The PDK used here is ASAP7 with modified .lib files: the timing, capacitance and power values were changed, while the .lef, .gds and wire RC files are unchanged. All results below are for the modified .lib, and differ from what the original PDK gives.

`src/rtl/onehot_decoder_pipe.sv`:
```
// Registered binary-to-one-hot / thermometer / scan decoder with valid/ready on both sides.
// A scan request emits one one-hot beat per index from sel up to OUT_W-1.
module onehot_decoder_pipe #(
    parameter int SEL_W = 3,
    parameter int OUT_W = 2 ** SEL_W
) (
    input  logic             clk,
    input  logic             rst_n,
    input  logic             in_valid,
    output logic             in_ready,
    input  logic [SEL_W-1:0] sel,
    input  logic [1:0]       mode,
    output logic             out_valid,
    input  logic             out_ready,
    output logic [OUT_W-1:0] y,
    output logic [SEL_W-1:0] y_idx,
    output logic             out_last,
    output logic             err
);

    generate
        if (SEL_W < 1 || SEL_W > 6) begin : g_bad_sel_w
            $error("onehot_decoder_pipe: SEL_W must be in 1..6");
        end
        if (OUT_W != 2 ** SEL_W) begin : g_bad_out_w
            $error("onehot_decoder_pipe: OUT_W must equal 2**SEL_W");
        end
    endgenerate

    localparam logic [1:0] MODE_ONEHOT = 2'b00;
    localparam logic [1:0] MODE_THERM  = 2'b01;
    localparam logic [1:0] MODE_SCAN   = 2'b10;
    localparam logic [SEL_W-1:0] TOP_IDX = SEL_W'(OUT_W - 1);

    // Handshake: a request transfers on a rising edge with in_valid && in_ready;
    // a beat transfers on a rising edge with out_valid && out_ready.
    typedef enum logic [1:0] {
        IDLE = 2'd0,
        HOLD = 2'd1,
        SCAN = 2'd2
    } state_t;

    state_t           state;
    logic             accept;
    logic             consume;
    logic [OUT_W-1:0] sel_onehot;
    logic [OUT_W-1:0] sel_therm;

    always_comb begin
        in_ready = 1'b0;
        case (state)
            IDLE:    in_ready = 1'b1;
            HOLD:    in_ready = out_ready;
            SCAN:    in_ready = out_ready & out_last;
            default: in_ready = 1'b0;
        endcase
    end

    assign accept  = in_valid & in_ready;
    assign consume = out_valid & out_ready;

    // Thermometer is one-hot shifted up by one minus one; the top bit wraps to all-ones.
    assign sel_onehot = OUT_W'(1) << sel;
    assign sel_therm  = (sel_onehot << 1) - OUT_W'(1);

    always_ff @(posedge clk or negedge rst_n) begin
        if (!rst_n) begin
            state     <= IDLE;
            y         <= '0;
            y_idx     <= '0;
            out_valid <= 1'b0;
            out_last  <= 1'b0;
            err       <= 1'b0;
        end else if (accept) begin
            out_valid <= 1'b1;
            y_idx     <= sel;
            out_last  <= 1'b1;
            err       <= 1'b0;
            state     <= HOLD;
            case (mode)
                MODE_ONEHOT: y <= sel_onehot;
                MODE_THERM:  y <= sel_therm;
                MODE_SCAN: begin
                    y <= sel_onehot;
                    if (sel != TOP_IDX) begin
                        out_last <= 1'b0;
                        state    <= SCAN;
                    end
                end
                default: begin
                    y   <= '0;
                    err <= 1'b1;
                end
            endcase
        end else if (consume) begin
            if (state == SCAN && !out_last) begin
                y        <= y << 1;
                y_idx    <= y_idx + SEL_W'(1);
                out_last <= ((y_idx + SEL_W'(1)) == TOP_IDX);
            end else begin
                // Clearing the beat fields keeps y all-zero whenever out_valid is low.
                state     <= IDLE;
                out_valid <= 1'b0;
                y         <= '0;
                y_idx     <= '0;
                out_last  <= 1'b0;
                err       <= 1'b0;
            end
        end
    end

endmodule

```
`config.mk`:
```
export PLATFORM = asap7
export DESIGN_NAME = onehot_decoder_pipe
export DESIGN_NICKNAME = d
export VERILOG_FILES = /design/src/rtl/onehot_decoder_pipe.sv
export SDC_FILE = /design/constraint.sdc
export NUM_CORES = 1
export LEC_CHECK = 0
export BC_NLDM_LIB_FILES = /design/modified/asap7sc7p5t_AO_RVT_FF_nldm_211120.lib /design/modified/asap7sc7p5t_INVBUF_RVT_FF_nldm_220122.lib /design/modified/asap7sc7p5t_OA_RVT_FF_nldm_211120.lib /design/modified/asap7sc7p5t_SIMPLE_RVT_FF_nldm_211120.lib /design/modified/asap7sc7p5t_SEQ_RVT_FF_nldm_220123.lib
export BUFFER_PORTS_ARGS = -buffer_cell BUFx2_ASAP7_75t_R
export CAP_MARGIN = 5
export CORE_ASPECT_RATIO = 1.2
export CORE_UTILIZATION = 45
export CORNER = BC
export DETAILED_ROUTE_END_ITERATION = 8
export GPL_TIMING_DRIVEN = 0
export PLACE_DENSITY = 0.67
export SKIP_LAST_GASP = 1
export SYNTH_ARGS = -nofsm -noshare
export SYNTH_HDL_FRONTEND = slang
export SYNTH_SLANG_ARGS = --single-unit
```
`constraint.sdc`:
```
# times in ps, capacitances in fF
create_clock -name clk -period 300 [get_ports clk]
set_input_delay 30 -clock clk [delete_from_list [all_inputs] [get_ports clk]]
set_output_delay 30 -clock clk [all_outputs]
set_load 5 [all_outputs]
```
`asap7_excerpts/config.mk`:
```
# Excerpt of asap7/config.mk
# The design's config.mk overrides what is set with ?=.
export DONT_USE_CELLS          = *x1p*_ASAP7* *xp*_ASAP7*
export DONT_USE_CELLS          += SDF* ICG*
export IO_PLACER_H             ?= M4
export IO_PLACER_V             ?= M5
export MIN_ROUTING_LAYER       ?= M2
export MIN_CLK_ROUTING_LAYER   ?= M4
export MAX_ROUTING_LAYER       ?= M7
```
`asap7_excerpts/tech.lef`:
```
# Excerpt of asap7/lef/asap7_tech_1x_201209.lef
LAYER M2
  TYPE ROUTING ;
  DIRECTION HORIZONTAL ;
  WIDTH 0.018 ;
  PITCH 0.045 0.036 ;
END M2
LAYER M3
  TYPE ROUTING ;
  DIRECTION VERTICAL ;
  PITCH 0.036 ;
  WIDTH 0.018 ;
END M3
LAYER M4
  TYPE ROUTING ;
  DIRECTION HORIZONTAL ;
  PITCH 0.048 ;
  WIDTH 0.024 ;
END M4
LAYER M5
  TYPE ROUTING ;
  DIRECTION VERTICAL ;
  PITCH 0.048 ;
  WIDTH 0.024 ;
END M5
LAYER M6
  TYPE ROUTING ;
  DIRECTION HORIZONTAL ;
  PITCH 0.064 ;
  WIDTH 0.032 ;
END M6
LAYER M7
  TYPE ROUTING ;
  DIRECTION VERTICAL ;
  PITCH 0.064 ;
  WIDTH 0.032 ;
  TYPE ROUTING ;
  DIRECTION VERTICAL ;
END M7
# Excerpt of asap7/lef/asap7sc7p5t_28_R_1x_220121a.lef
SITE asap7sc7p5t
  CLASS CORE ;
  SIZE 0.054 BY 0.270 ;
END asap7sc7p5t
```
`asap7_excerpts/setRC.tcl`:
```
# Excerpt of asap7/setRC.tcl
# Resistance in kohm and capacitance in fF, per um of wire. Final timing uses extracted values instead.
set_layer_rc -layer M2 -resistance 4.62311E-02 -capacitance 1.84542E-01
set_layer_rc -layer M3 -resistance 3.63251E-02 -capacitance 1.53955E-01
set_layer_rc -layer M4 -resistance 2.03083E-02 -capacitance 1.89434E-01
set_layer_rc -layer M5 -resistance 1.93005E-02 -capacitance 1.71593E-01
set_layer_rc -layer M6 -resistance 1.18619E-02 -capacitance 1.76146E-01
set_layer_rc -layer M7 -resistance 1.25311E-02 -capacitance 1.47030E-01
set_wire_rc -signal -resistance 3.23151E-02 -capacitance 1.73323E-01
set_wire_rc -clock -resistance 5.13971E-02 -capacitance 1.44549E-01
```
`asap7_excerpts/modified/cells.lib`:
```
/* modified .lib (not the original values) */
/* Excerpt of the modified library that the flow read. Cells: for some kinds of gate, the type with
   the most total area after synthesis of run 1. It also covers part of the worst setup path after
   layout of run 1. Delay tables are given for some arcs of that path, cut to the rows and columns
   near its slews and loads. Where several tables fit an arc's edges, the slowest sets its delay;
   tables that set no delay on this path are left out. Further tables are examples, with their first
   few index points only. Units and nominal conditions, the same in each file, are given once. Other
   cells, attributes and tables are omitted. */
/* /design/modified/asap7sc7p5t_AO_RVT_FF_nldm_211120.lib (modified) */
library (asap7sc7p5t_AO_RVT_FF_nldm_211120) {
  delay_model : table_lookup;
  capacitive_load_unit (1,ff);
  leakage_power_unit : "1pW";
  time_unit : "1ps";
  voltage_unit : "1V";
  nom_voltage : 0.77;
  lu_table_template (delay_template_7x7_x1) {
    variable_1 : input_net_transition;
    variable_2 : total_output_net_capacitance;
  }
  power_lut_template (power_template_7x7_x1) {
    variable_1 : input_transition_time;
    variable_2 : total_output_net_capacitance;
  }
  cell (AO21x1_ASAP7_75t_R) {
    area : 0.08748;
    pin (Y) {
      direction : output;
      function : "(A1 * A2) + (B)";
      timing () {
        related_pin : "B";
        timing_sense : positive_unate;
        timing_type : combinational;
        when : "(!A1 * A2)";
        cell_fall (delay_template_7x7_x1) {
          index_1 ("5, 10");
          index_2 ("0.72, 1.44");
          values ( \
            "14.6862, 16.8255", \
            "15.7787, 17.9197" \
          );
        }
      }
    }
    pin (A1) {
      direction : input;
      capacitance : 0.564207;
    }
    pin (A2) {
      direction : input;
      capacitance : 0.577097;
    }
    pin (B) {
      direction : input;
      capacitance : 0.577361;
    }
  }
  cell (AO221x2_ASAP7_75t_R) {
    area : 0.16038;
    leakage_power () {
      value : 83.5294;
    }
    pin (Y) {
      direction : output;
      function : "(A1 * A2) + (B1 * B2) + (C)";
      internal_power () {
        related_pin : "C";
        when : "(!A1 * !A2 * !B1 * !B2)";
        rise_power (power_template_7x7_x1) {
          index_1 ("5, 10, 20");
          index_2 ("1.44, 2.88");
          values ( \
            "0.25101, 0.260593", \
            "0.245904, 0.254592", \
            "0.240105, 0.247089" \
          );
        }
      }
    }
    pin (A1) {
      direction : input;
      capacitance : 0.476789;
    }
    pin (A2) {
      direction : input;
      capacitance : 0.44538;
    }
    pin (B1) {
      direction : input;
      capacitance : 0.519272;
    }
    pin (B2) {
      direction : input;
      capacitance : 0.488789;
    }
    pin (C) {
      direction : input;
      capacitance : 0.485938;
    }
  }
}
/* /design/modified/asap7sc7p5t_INVBUF_RVT_FF_nldm_220122.lib (modified) */
library (asap7sc7p5t_INVBUF_RVT_FF_nldm_211120) {
  lu_table_template (delay_template_7x7_x1) {
    variable_1 : input_net_transition;
    variable_2 : total_output_net_capacitance;
  }
  power_lut_template (power_template_7x7_x1) {
    variable_1 : input_transition_time;
    variable_2 : total_output_net_capacitance;
  }
  cell (BUFx2_ASAP7_75t_R) {
    area : 0.0729;
    pin (Y) {
      direction : output;
      function : "A";
      timing () {
        related_pin : "A";
        timing_sense : positive_unate;
        timing_type : combinational;
        cell_fall (delay_template_7x7_x1) {
          index_1 ("5, 10");
          index_2 ("1.44, 2.88, 5.76");
          values ( \
            "12.0556, 14.045, 17.4789", \
            "13.5297, 15.5206, 18.9282" \
          );
        }
      }
    }
    pin (A) {
      direction : input;
      capacitance : 0.507797;
    }
  }
  cell (BUFx6f_ASAP7_75t_R) {
    area : 0.1458;
    leakage_power () {
      value : 307.897;
    }
    pin (Y) {
      direction : output;
      function : "A";
    }
    pin (A) {
      direction : input;
      capacitance : 1.17318;
    }
  }
  cell (INVx1_ASAP7_75t_R) {
    area : 0.04374;
    leakage_power () {
      value : 35.5517;
    }
    pin (Y) {
      direction : output;
      function : "!A";
      timing () {
        related_pin : "A";
        timing_sense : negative_unate;
        timing_type : combinational;
        cell_rise (delay_template_7x7_x1) {
          index_1 ("5, 10, 20");
          index_2 ("0.72, 1.44, 2.88");
          values ( \
            "4.42733, 6.11076, 9.4072", \
            "5.68724, 7.54427, 10.8259", \
            "7.47025, 9.93696, 13.8239" \
          );
        }
      }
      internal_power () {
        related_pin : "A";
        rise_power (power_template_7x7_x1) {
          index_1 ("5, 10, 20");
          index_2 ("0.72, 1.44");
          values ( \
            "0.252905, 0.260468", \
            "0.243504, 0.248056", \
            "0.246788, 0.248566" \
          );
        }
      }
    }
    pin (A) {
      direction : input;
      capacitance : 0.738413;
    }
  }
}
/* /design/modified/asap7sc7p5t_OA_RVT_FF_nldm_211120.lib (modified) */
library (asap7sc7p5t_OA_RVT_FF_nldm_211120) {
  lu_table_template (delay_template_7x7_x1) {
    variable_1 : input_net_transition;
    variable_2 : total_output_net_capacitance;
  }
  cell (OA211x2_ASAP7_75t_R) {
    area : 0.11664;
    leakage_power () {
      value : 93.3895;
    }
    pin (Y) {
      direction : output;
      function : "(A1 * B * C) + (A2 * B * C)";
    }
    pin (A1) {
      direction : input;
      capacitance : 0.524931;
    }
    pin (A2) {
      direction : input;
      capacitance : 0.553306;
    }
    pin (B) {
      direction : input;
      capacitance : 0.423906;
    }
    pin (C) {
      direction : input;
      capacitance : 0.433843;
    }
  }
  cell (OA21x2_ASAP7_75t_R) {
    area : 0.10206;
    pin (Y) {
      direction : output;
      function : "(A1 * B) + (A2 * B)";
      timing () {
        related_pin : "A1";
        timing_sense : positive_unate;
        timing_type : combinational;
        cell_fall (delay_template_7x7_x1) {
          index_1 ("20, 40");
          index_2 ("1.44, 2.88");
          values ( \
            "16.2038, 18.182", \
            "18.9847, 21.0272" \
          );
        }
      }
    }
    pin (A1) {
      direction : input;
      capacitance : 0.599806;
    }
    pin (A2) {
      direction : input;
      capacitance : 0.629035;
    }
    pin (B) {
      direction : input;
      capacitance : 0.617231;
    }
  }
}
/* /design/modified/asap7sc7p5t_SIMPLE_RVT_FF_nldm_211120.lib (modified) */
library (asap7sc7p5t_SIMPLE_RVT_FF_nldm_250407) {
  lu_table_template (delay_template_7x7) {
    variable_1 : input_net_transition;
    variable_2 : total_output_net_capacitance;
  }
  cell (AND2x2_ASAP7_75t_R) {
    area : 0.08748;
    cell_leakage_power : 112.409;
    leakage_power () {
      value : 112.409;
    }
    pin (Y) {
      direction : output;
      function : "(A * B)";
      timing () {
        related_pin : "A";
        timing_sense : positive_unate;
        timing_type : combinational;
        cell_rise (delay_template_7x7) {
          index_1 ("5, 10");
          index_2 ("1.44, 2.88");
          values ( \
            "9.08908, 10.6454", \
            "9.69575, 11.2506" \
          );
        }
      }
    }
    pin (A) {
      direction : input;
      capacitance : 0.599459;
    }
    pin (B) {
      direction : input;
      capacitance : 0.611632;
    }
  }
  cell (NAND2x1_ASAP7_75t_R) {
    area : 0.08748;
    cell_leakage_power : 73.0228;
    leakage_power () {
      value : 73.0228;
    }
    pin (Y) {
      direction : output;
      function : "(!A) + (!B)";
      timing () {
        related_pin : "A";
        timing_sense : negative_unate;
        timing_type : combinational;
        cell_rise (delay_template_7x7) {
          index_1 ("5, 10");
          index_2 ("0.72, 1.44");
          values ( \
            "4.26522, 5.36646", \
            "5.16669, 6.27451" \
          );
        }
      }
    }
    pin (A) {
      direction : input;
      capacitance : 1.25162;
    }
    pin (B) {
      direction : input;
      capacitance : 1.25344;
    }
  }
  cell (NOR2x1_ASAP7_75t_R) {
    area : 0.08748;
    cell_leakage_power : 60.5522;
    leakage_power () {
      value : 60.5522;
    }
    pin (Y) {
      direction : output;
      function : "(!A * !B)";
      timing () {
        related_pin : "A";
        timing_sense : negative_unate;
        timing_type : combinational;
        cell_rise (delay_template_7x7) {
          index_1 ("5, 10");
          index_2 ("0.72, 1.44");
          values ( \
            "4.11866, 5.26536", \
            "4.85846, 6.04176" \
          );
        }
      }
    }
    pin (A) {
      direction : input;
      capacitance : 1.10033;
    }
    pin (B) {
      direction : input;
      capacitance : 1.11523;
    }
  }
  cell (OR3x1_ASAP7_75t_R) {
    area : 0.08748;
    cell_leakage_power : 52.4208;
    leakage_power () {
      value : 52.4208;
    }
    pin (Y) {
      direction : output;
      function : "(A) + (B) + (C)";
      timing () {
        related_pin : "A";
        timing_sense : positive_unate;
        timing_type : combinational;
        cell_rise (delay_template_7x7) {
          index_1 ("5, 10");
          index_2 ("0.72, 1.44");
          values ( \
            "5.49204, 6.63636", \
            "6.26571, 7.41147" \
          );
        }
      }
    }
    pin (A) {
      direction : input;
      capacitance : 0.542567;
    }
    pin (B) {
      direction : input;
      capacitance : 0.508945;
    }
    pin (C) {
      direction : input;
      capacitance : 0.536402;
    }
  }
  cell (TIEHIx1_ASAP7_75t_R) {
    area : 0.04374;
    cell_leakage_power : 0.665931;
    leakage_power () {
      value : 0.665931;
    }
    pin (H) {
      direction : output;
      function : "1";
    }
  }
}
/* /design/modified/asap7sc7p5t_SEQ_RVT_FF_nldm_220123.lib (modified) */
library (asap7sc7p5t_SEQ_RVT_FF_nldm_220123) {
  lu_table_template (delay_template_7x7) {
    variable_1 : input_net_transition;
    variable_2 : total_output_net_capacitance;
  }
  power_lut_template (passive_power_template_7x1) {
    variable_1 : input_transition_time;
  }
  cell (DFFASRHQNx1_ASAP7_75t_R) {
    area : 0.37908;
    leakage_power () {
      value : 228.805;
    }
    pin (QN) {
      direction : output;
      function : "IQN";
      timing () {
        related_pin : "CLK";
        timing_sense : non_unate;
        timing_type : rising_edge;
        cell_fall (delay_template_7x7) {
          index_1 ("5, 10, 20");
          index_2 ("1.44, 2.88, 5.76");
          values ( \
            "26.6909, 30.8594, 37.2173", \
            "27.7054, 31.8744, 38.2304", \
            "29.5508, 33.7254, 40.0818" \
          );
        }
      }
    }
    pin (CLK) {
      direction : input;
      capacitance : 0.407553;
      internal_power () {
        when : "(!D * !RESETN * !SETN * !QN)";
        rise_power (passive_power_template_7x1) {
          index_1 ("5, 10");
          values ( \
            "0.46161, 0.454931" \
          );
        }
      }
    }
    pin (D) {
      direction : input;
      capacitance : 0.504977;
    }
    pin (RESETN) {
      direction : input;
      capacitance : 0.650356;
    }
    pin (SETN) {
      direction : input;
      capacitance : 0.943213;
    }
    ff (IQN,IQNN) {
      clear : "!SETN";
      clocked_on : "CLK";
      next_state : "!D";
      preset : "!RESETN";
    }
  }
}
```
The following results are with the modified .lib, not the original.
# The excerpt's cells in the synthesized netlist of run 1
[synth_cell_usage]
columns = ["cell_type", "n", "area_um2"]
rows = [
  ["DFFASRHQNx1", 16, 6.065],
  ["AO221x2", 6, 0.962],
  ["INVx1", 18, 0.787],
  ["BUFx6f", 5, 0.729],
  ["AND2x2", 8, 0.700],
  ["OA211x2", 6, 0.700],
  ["OA21x2", 6, 0.612],
  ["AO21x1", 5, 0.437],
  ["NAND2x1", 4, 0.350],
  ["OR3x1", 4, 0.350],
  ["NOR2x1", 2, 0.175],
  ["BUFx2", 1, 0.073],
  ["TIEHIx1", 1, 0.044],
  ["other types (11)", 26, 2.974],
  ["all cells", 108, 14.959],
]

# Slew, load and delay along the final worst setup path of run 1
# Extracted parasitics: loads include the wires, and delays are computed at the effective capacitance, not at the whole load.
[layout_path_start]
kind = "reg2out"
launch_clk_at_ps = 27.6
[layout_arcs]
columns = ["cell_type", "arc", "edge_in_out", "wire_delay_in_ps", "input_slew_ps", "fanout", "output_load_fF", "cell_delay_ps"]
rows = [
  ["DFFASRHQNx1", "CLK->QN", "rise->fall", 0.0, 17.5, 6, 4.38, 36.3],
  ["OA21x2", "A1->Y", "fall->fall", 0.5, 24.0, 2, 1.29, 16.5],
  ["AO21x1", "B->Y", "fall->fall", 0.1, 6.3, 1, 0.65, 14.8],
  ["BUFx2", "A->Y", "fall->fall", 0.1, 6.7, 3, 2.47, 13.9],
  ["BUFx2", "A->Y", "fall->fall", 0.2, 8.7, 1, 5.25, 17.7],
]
[layout_path_end]
t_arrival_ps = 128.1
t_required_ps = 270.0
slack_ps = 141.9

The following results are with the modified .lib, not the original.
==> impl_metrics.json, run 1 <==
{
  "grt-ovfl-total": 0,
  "wl_m3_um": 152,
  "cts_sinks": 16,
  "dieHeight_um": 8.32,
  "drc": 0,
  "routed-via-count": 1144,
  "grt_usage_pct": 6.30,
  "outcome": "complete, no violations",
  "cts-root-buf": "BUFx2",
  "crit_top_cell": "BUFx2",
  "ys_ff_latch": 16,
  "cts_hold_buf": 0,
  "end_kind": "primary output",
  "crit_path_start_kind": "flip-flop",
  "synthDistinctLibCells": 24,
  "drt_iter0_markers": 35,
  "clk_pin_slew_worst_paths_ps": 17,
  "slew_violations": 0,
  "io_buffers": 20,
  "htreeDepth": 1,
  "cts_tree": "built",
  "grt_max_degree": 17,
  "placedInstanceArea_um2": 18.4,
  "drive_above_1_share_pct": 41.5,
  "n_antenna_cell": 0,
  "critPathSlowestCell": "DFFASRHQNx1",
  "rsz0062_at_grt": "false",
  "core_um2": 32.2,
  "syn_area_um2": 15.0,
  "ant_nets": 0,
  "finalCriticalPeriod_ps": 158,
  "dieArea_um2": 60.4,
  "wl_m2_um": 100,
  "area_growth_syn_to_layout_pct": 25.7,
  "drv_cap": 0,
  "stdcell_area_um2": 18.8,
  "dr_wl_m4_um": 27,
  "reg2reg_depth": 6,
  "min_period_over_period_pct": 52.7,
  "peakVddDrop_mv": 10.5,
  "final.setup.tns_ps": 0,
  "crit_cells": 4,
  "place_congestion": 0.490,
  "hold_viol": 0,
  "die-width_um": 7.26,
  "worstMarginPinSlew_ps": 39.4,
  "wl_per_cell_um": 1.52,
  "critPathKind": "flip-flop to primary output",
  "power_density_nw_per_um2": 26000,
  "cp_num_buf_inv": 2,
  "required_ps": 270,
  "io_pins": 24,
  "nets": 157,
  "avgViaCountPerCell": 5.93,
  "cts_setup_buffers": 0,
  "rows": 23,
  "ys_seq_area_share_pct": 40.5,
  "setup-violations-final": 0,
  "synth-warning-count": 1,
  "critPathTopFamily": "flip-flops",
  "cts_resized": 0,
  "post-dp-hpwl_um": 230,
  "hold_path_class": "primary input to asynchronous set/reset pin",
  "cp_cell_sequence": "OA21x2 > AO21x1 > BUFx2 > BUFx2",
  "grt_pass1_vias": 1114,
  "maxSlewHeadroom_pct": 87.7,
  "slowest_delay_ps": 36,
  "cts_buffer_depth": 2,
  "mostFrequentLayoutCells": "BUFx2, INVx1, DFFASRHQNx1, TIEHIx1, AND2x2",
  "mostFrequentLayoutCell": "BUFx2",
  "synthCells": 108,
  "finClkSkew_ps": 1.75,
  "start_util_pct": 46.5,
  "syn_area_per_cell_um2": 0.139,
  "leakage_uw": 0.00911,
  "drt_first_pass_iters": 2,
  "grt_pass1_wl_um": 477,
  "worstPathArrival_ps": 128,
  "worstPathMaxFanout": 6,
  "insertion_delay_ps": 28,
  "numCtsBuffers": 3,
  "max_freq_mhz": 6320,
  "drt_wl_total_um": 294
}
cells in the mapped netlist (all sizes together):
cell type,instances,share of area [%]
AND2,8,4.7
AND3,4,2.3
AND4,1,0.68
AND5,1,0.78
AO21,5,2.9
AO221,9,9.4
AO32,6,4.7
BUF,8,6.6
DFFASRHQN,16,41
INV,20,6.0
NAND2,4,2.3
NOR2,3,2.1
OA21,6,4.1
OA211,6,4.7
OAI21,2,1.6
OAI22,4,3.9
OR3,4,2.3
TIEHI,1,0.29
registers in the layout, summed over array words and instances (netlist names):
| name | flops |
|---|---|
| out_valid | 1 |
| err | 1 |
| out_last | 1 |
| y | 8 |
| state | 2 |
| y_idx | 3 |
layout make-up:
type	instances	area, um^2
Buffer	8	0.991
Clock buffer	4	0.394
Fill cell	194	13.4
Inverter	20	0.904
Multi-Input combinational cell	63	6.95
Sequential cell	16	6.07
Tap cell	46	1.34
Tie cell	16	0.700
Timing Repair Buffer	20	1.46
metrics by stage:
stage,util [%],hold slack [ps],setup slack (ps),cells,power (uW)
2_1_floorplan,-,18.8,167,123,385
3_3_place_gp,57.2,25.8,154,189,437
3_5_place_dp,57.2,25.7,153,189,440
4_1_cts,58.4,10.5,142,193,492
5_1_grt,58.4,10.4,138,193,505
6_report,58.4,9.69,142,193,490
metal layers:
| metal | track usage, % | vias up | part of all wire [%] |
|---|---|---|---|
| M2 | 12.1 | 621 | 34 |
| M7 | 0 | - | 0 |
| M4 | 2.28 | 15 | 9.2 |
| M3 | 13.5 | 61 | 52 |
| M5 | 2.60 | 0 | 4.4 |
| M6 | 0 | 0 | 0 |
| M1 | - | 447 | - |
path summary, 6_finish.rpt:
check,startpoint,to,slack [ps]
min in group clk,mode[0],state[1],17
hold reg to reg,err,err,26
hold / removal,rst_n,y[5],10
max in group asynchronous,rst_n,state[0],282
setup reg to reg,state[0],y[5],156
setup / recovery,state[0],in_ready,142
kinds of logic (layout without fill, tap and decap cells):
group,count (synthesis),after routing,synth area share [%]
DFF,16,16,40.5
buffers and inverters,28,52,12.7
and+or+nand+nor,25,25,15.3
AOI/OAI and AO/OA,38,38,31.2
other,1,16,0.292
power breakdown:
group,switching (uW),internal (uW)
sequential,23.5,155
combinational,135,123
clock,22.9,31.0
Note: power is estimated with default switching activity, not from simulation.
==> inputs of run 2 (changes only) <==
ABC_AREA = 1   (was not set)
PLACE_DENSITY = 0.68   (was 0.67)
clock period = 140 ps   (was 300 ps; I/O delays follow)
The following results are with the modified .lib, not the original.
==> impl_metrics.json, run 2 <==
{
  "io_buffers": 20,
  "rows": 26,
  "synth_common_cells": "NAND2x1, NAND3x1, INVx1",
  "maxSlewHeadroom_pct": 85.9,
  "n_fill_cell": 259,
  "grt_pass1_vias": 1365,
  "placedInstanceArea_um2": 23.3,
  "slew_violations": 0,
  "synth_compound_area_share_pct": 3.71,
  "cp_cell_sequence": "BUFx6f > OAI21x1 > NAND2x2 > BUFx2",
  "slowest_delay_ps": 28,
  "power_density_nw_per_um2": 41400,
  "sequentialPowerShare_pct": 31.1,
  "insertion_delay_ps": 28,
  "grt_pass1_wl_um": 593,
  "synth-simple-area-share_pct": 53.7,
  "area_growth_syn_to_layout_pct": 20.8,
  "largest_reg_flops": 8,
  "ys_ff_latch": 16,
  "drt_wl_total_um": 346,
  "setup-violations-final": 0,
  "core_um2": 42.1,
  "crit_path_start_kind": "flip-flop",
  "hold_viol": 0,
  "ant_nets": 0,
  "synth_area_leaders": "DFFASRHQNx1, NAND2x1, NAND3x1",
  "worstPathMaxFanout": 4,
  "grt_max_degree": 17,
  "start_util_pct": 46.7,
  "cp_num_buf_inv": 2,
  "cts_buffer_depth": 2,
  "yosys.area.top_type_share_pct": 30.8,
  "cts_resized": 0,
  "routed-via-count": 1323,
  "ys_seq_area_share_pct": 30.8,
  "yosys.area_share.adder_pct": 0,
  "dieHeight_um": 9.24,
  "avgViaCountPerCell": 5.36,
  "dp_worst_setup_slack_ps": 28.3,
  "power.switching_uw": 407,
  "drv_cap": 0,
  "swShare_pct": 41.3,
  "worstHoldEndpoint": "y_idx[2]",
  "n_antenna_cell": 0,
  "mostFrequentLayoutCell": "NAND2x1",
  "synthCells": 155,
  "critPathTopFamily": "buffers and inverters",
  "place_congestion": 0.483,
  "wl_per_cell_um": 1.40,
  "peakVddDrop_mv": 5.65,
  "regMostFlops": "y",
  "synthDistinctLibCells": 21,
  "outcome": "complete, no violations",
  "reg_top3": "y x8, y_idx x3, state x2",
  "synth_top_area_cell": "DFFASRHQNx1",
  "drt_iter0_markers": 19,
  "critPathSlowestCell": "DFFASRHQNx1",
  "synthFlopType": "DFFASRHQNx1",
  "reg2reg_to": "y[5]",
  "dieArea_um2": 74.3,
  "required_ps": 126,
  "cts_tree": "built",
  "hold_path_class": "primary input to flip-flop",
  "syn_area_um2": 19.7,
  "syn_area_per_cell_um2": 0.127,
  "end_kind": "primary output",
  "htreeDepth": 1,
  "r2r_start": "state[0]",
  "grt_usage_pct": 6.17,
  "internal_power_uw": 578,
  "hold_depth": 3,
  "drive_above_1_share_pct": 26.7,
  "clockPowerShare_pct": 11.8,
  "synth_most_common_cell": "NAND2x1",
  "cts-root-buf": "BUFx2",
  "final.setup.tns_ps": 0,
  "post-dp-hpwl_um": 276,
  "fin_ws_ps": 20.7,
  "max_freq_mhz": 8390,
  "synth-warning-count": 1,
  "leakage_uw": 0.0138,
  "critPathKind": "flip-flop to primary output",
  "numCtsBuffers": 3,
  "mostFrequentLayoutCells": "NAND2x1, BUFx2, NAND3x1",
  "min_from": "sel[2]",
  "io_pins": 24,
  "die-width_um": 8.04,
  "stdcell_area_um2": 23.8,
  "rsz0062_at_grt": "false",
  "worstMarginPinSlew_ps": 45.0,
  "drt_first_pass_iters": 4,
  "min_period_over_period_pct": 85.2,
  "nets": 205,
  "drc": 0,
  "cts_sinks": 16,
  "synth_comb_area_leader": "simple AND/OR/NAND/NOR gates",
  "finalCriticalPeriod_ps": 119,
  "clk_pin_slew_worst_paths_ps": 18,
  "grt-ovfl-total": 0,
  "worstPathArrival_ps": 105,
  "reg2reg_depth": 8,
  "power_frac_comb_pct": 57.1,
  "rrSetupSlack_ps": 26,
  "finClkSkew_ps": 2.02,
  "async_reset_ff_share_pct": 100,
  "synthXorXnorAreaFrac_pct": 0.815
}
## run 2: cell type report
| type | count | area, um^2 | area share [%] |
|---|---|---|---|
| multi-input combinational | 106 | 11.4 | 48.2 |
| sequential | 16 | 6.07 | 25.5 |
| timing repair buffer | 21 | 1.53 | 6.44 |
| tap | 52 | 1.52 | 6.38 |
| buffer | 9 | 1.08 | 4.54 |
| inverter | 23 | 1.04 | 4.36 |
| tie | 16 | 0.700 | 2.94 |
| clock buffer | 4 | 0.394 | 1.66 |
## run 2: cells by family after synthesis
kind of cell	after synthesis
buf+inv	32
flops	16
simple gates	99
other cells	1
xor+xnor	1
compound gates	6
## run 2: worst max-delay path by stage
stage                     depth (start not counted)  slack [ps]  startpoint        to
after floorplan                                   8          27    out_last  y_idx[1]
after global placement                            8          29    state[0]      y[1]
after detailed placement                          8          28    state[0]      y[1]
after CTS                                         4          20    state[0]  in_ready
after global routing                              4          16    state[0]  in_ready
final                                             4          21    state[0]  in_ready
## run 2: timing repair
| item | 4_1_cts | 5_1_grt |
|---|---|---|
| hold buffers | 1 | 0 |
| endpoints found under the setup margin | 0 | 0 |
| endpoints found under the hold margin | 16 | 0 |
| setup buffers | 0 | 0 |
## run 2: power groups by stage
| stage | clock [uW] | combinational [uW] | sequential, uW |
|---|---|---|---|
| 3_3_place_gp | 0 | 560 | 312 |
| 3_5_place_dp | 0 | 565 | 313 |
| 5_1_grt | 125 | 582 | 309 |
| 4_1_cts | 118 | 567 | 307 |
| 2_1_floorplan | 0 | 475 | 310 |
| 6_report | 116 | 562 | 307 |
## run 2: worst reg2reg max path, stage delays in order, from the launching register on
cell and delay (ps):
DFFASRHQNx1 28, BUFx6f 13, OAI21x1 8, NAND2x2 9, NAND2x2 8, NAND2x2 11
BUFx12f 17, NAND2x1 7, NAND3x1 4
## run 2: routing by layer
layer	global-route usage, %	part of all wire (%)	vias to the layer above	routed length (um)
M5	2.64	4.3	0	15
M1	-	-	537	-
M4	1.58	6.4	16	22
M3	13.5	53	55	184
M6	0	0	0	0
M2	12.2	36	715	124
M7	0	0	-	0
## run 2: per-stage QoR
step,hold WS (ps),util (%),power [uW],std cells
2_1_floorplan,2.84,-,785,170
3_3_place_gp,23.9,55.4,873,242
3_5_place_dp,23.9,55.4,878,242
4_1_cts,1.86,56.5,992,247
5_1_grt,0.844,56.5,1020,247
6_report,3.01,56.5,985,247
==> inputs of run 3 (changes only) <==
PLACE_DENSITY = 0.75   (was 0.68)
TNS_END_PERCENT = 5   (was not set)
The following results are with the modified .lib, not the original.
==> impl_metrics.json, run 3 (synthesis gave the netlist of run 2 again) <==
{
  "core_um2": 42.1,
  "mostFrequentLayoutCells": "NAND2x1, BUFx2, NAND3x1",
  "multiInputGateArea_um2": 11.4,
  "mostFrequentLayoutCell": "NAND2x1",
  "io_pins": 24,
  "grt_pass1_vias": 1223,
  "htreeDepth": 1,
  "clk_pin_slew_worst_paths_ps": 16,
  "drt_first_pass_iters": 2,
  "cts-root-buf": "BUFx2",
  "grt-ovfl-total": 0,
  "critPathSlowestCell": "DFFASRHQNx1",
  "routed-via-count": 1281,
  "slew_violations": 0,
  "placedInstanceArea_um2": 23.3,
  "cts_resized": 0,
  "peakVddDrop_mv": 5.54,
  "setup-violations-final": 0,
  "numCtsBuffers": 3,
  "power_density_nw_per_um2": 40000,
  "place_congestion": 0.477,
  "io_buffers": 20,
  "reg_top3": "y x8, y_idx x3, state x2",
  "worstMarginPinSlew_ps": 40.6,
  "worstPathMaxFanout": 4,
  "area_growth_syn_to_layout_pct": 19.9,
  "cts_buffer_depth": 2,
  "end_kind": "primary output",
  "cp_num_buf_inv": 2,
  "start_util_pct": 46.7,
  "rsz0062_at_grt": "false",
  "slowest_delay_ps": 28,
  "drt_iter0_markers": 7,
  "layout.area.seq_um2": 6.07,
  "critPathKind": "flip-flop to primary output",
  "grt_pass1_wl_um": 544,
  "crit_path_start_kind": "flip-flop",
  "critPathTopFamily": "buffers and inverters",
  "ant_nets": 0,
  "fin_cells": 246,
  "maxSlewHeadroom_pct": 87.3,
  "drv_cap": 0,
  "required_ps": 126,
  "n_fill_cell": 257,
  "dp_worst_setup_slack_ps": 27.1,
  "fin_ws_ps": 22.4,
  "cts_tree": "built",
  "largest_reg_flops": 8,
  "final.setup.tns_ps": 0,
  "max_freq_mhz": 8510,
  "stdcell_area_um2": 23.6,
  "min_period_over_period_pct": 84.0,
  "grt_max_degree": 17,
  "rows": 26,
  "regMostFlops": "y",
  "cts_sinks": 16,
  "drt_wl_total_um": 325,
  "dieArea_um2": 74.3,
  "leakage_uw": 0.0137,
  "finClkSkew_ps": 1.48,
  "avgViaCountPerCell": 5.21,
  "n_antenna_cell": 0,
  "worstPathArrival_ps": 104,
  "insertion_delay_ps": 27,
  "hold_slack_ps": 3.76,
  "drive_above_1_share_pct": 26.3,
  "hold_path_class": "primary input to flip-flop",
  "wl_per_cell_um": 1.32,
  "grt_usage_pct": 5.74,
  "die-width_um": 8.04,
  "placed_cells": 242,
  "nets": 205,
  "post-dp-hpwl_um": 261,
  "cp_cell_sequence": "BUFx6f > OAI21x1 > NAND2x2 > BUFx2",
  "hold_viol": 0,
  "dieHeight_um": 9.24,
  "outcome": "complete, no violations",
  "finalCriticalPeriod_ps": 118,
  "drc": 0
}
==> run 3: report_power, final <==
part	internal (uW)	switching [uW]	total, uW
sequential	280	27.7	307
clock	31.8	44.8	76.6
combinational	232	327	559
total	543	400	943
==> run 3: layout make-up <==
type / count / area share [%]
clock buffer: 3 / 0.927
tie: 16 / 2.97
tap: 52 / 6.43
multi-input combinational: 106 / 48.5
inverter: 23 / 4.39
timing repair buffer: 21 / 6.49
sequential: 16 / 25.7
buffer: 9 / 4.57
==> run 3: stage by stage <==
step                      util (%)  power [uW]
after floorplan                  -         785
after global placement        55.4         872
after detailed placement      55.4         876
after CTS                     56.1         950
after global routing          56.1         971
final                         56.1         943
==> run 3: worst min-delay path: stages <==
cell	delay, ps
BUFx2	15
NAND2x1	7
NAND3x1	3
==> run 3: per-layer routing <==
| layer | vias to the layer above | routed length, um | track usage (%) |
|---|---|---|---|
| M1 | 536 | - | - |
| M2 | 687 | 128 | 12.5 |
| M3 | 44 | 168 | 12.0 |
| M4 | 14 | 16 | 0.765 |
| M5 | 0 | 11 | 2.64 |
| M6 | 0 | 0 | 0 |
| M7 | - | 0 | 0 |
==> run 3: final timing paths <==
kind | from | endpoint | slack [ps] | depth (start not counted)
worst max-delay path | state[0] | in_ready | 22 | 4
worst min-delay path | sel[2] | y_idx[2] | 4 | 3
worst max register to register | state[0] | y[3] | 24 | 8
worst min register to register | y[0] | y[0] | 25 | 1
max in group asynchronous | rst_n | y[3] | 126 | 2
min in group asynchronous | rst_n | y_idx[0] | 5 | 2
==> run 3: timing repair <==
| item | in CTS | in global routing |
|---|---|---|
| hold buffers | 1 | 0 |
| hold endpoints to repair | 16 | 0 |
| setup buffers | 0 | 0 |
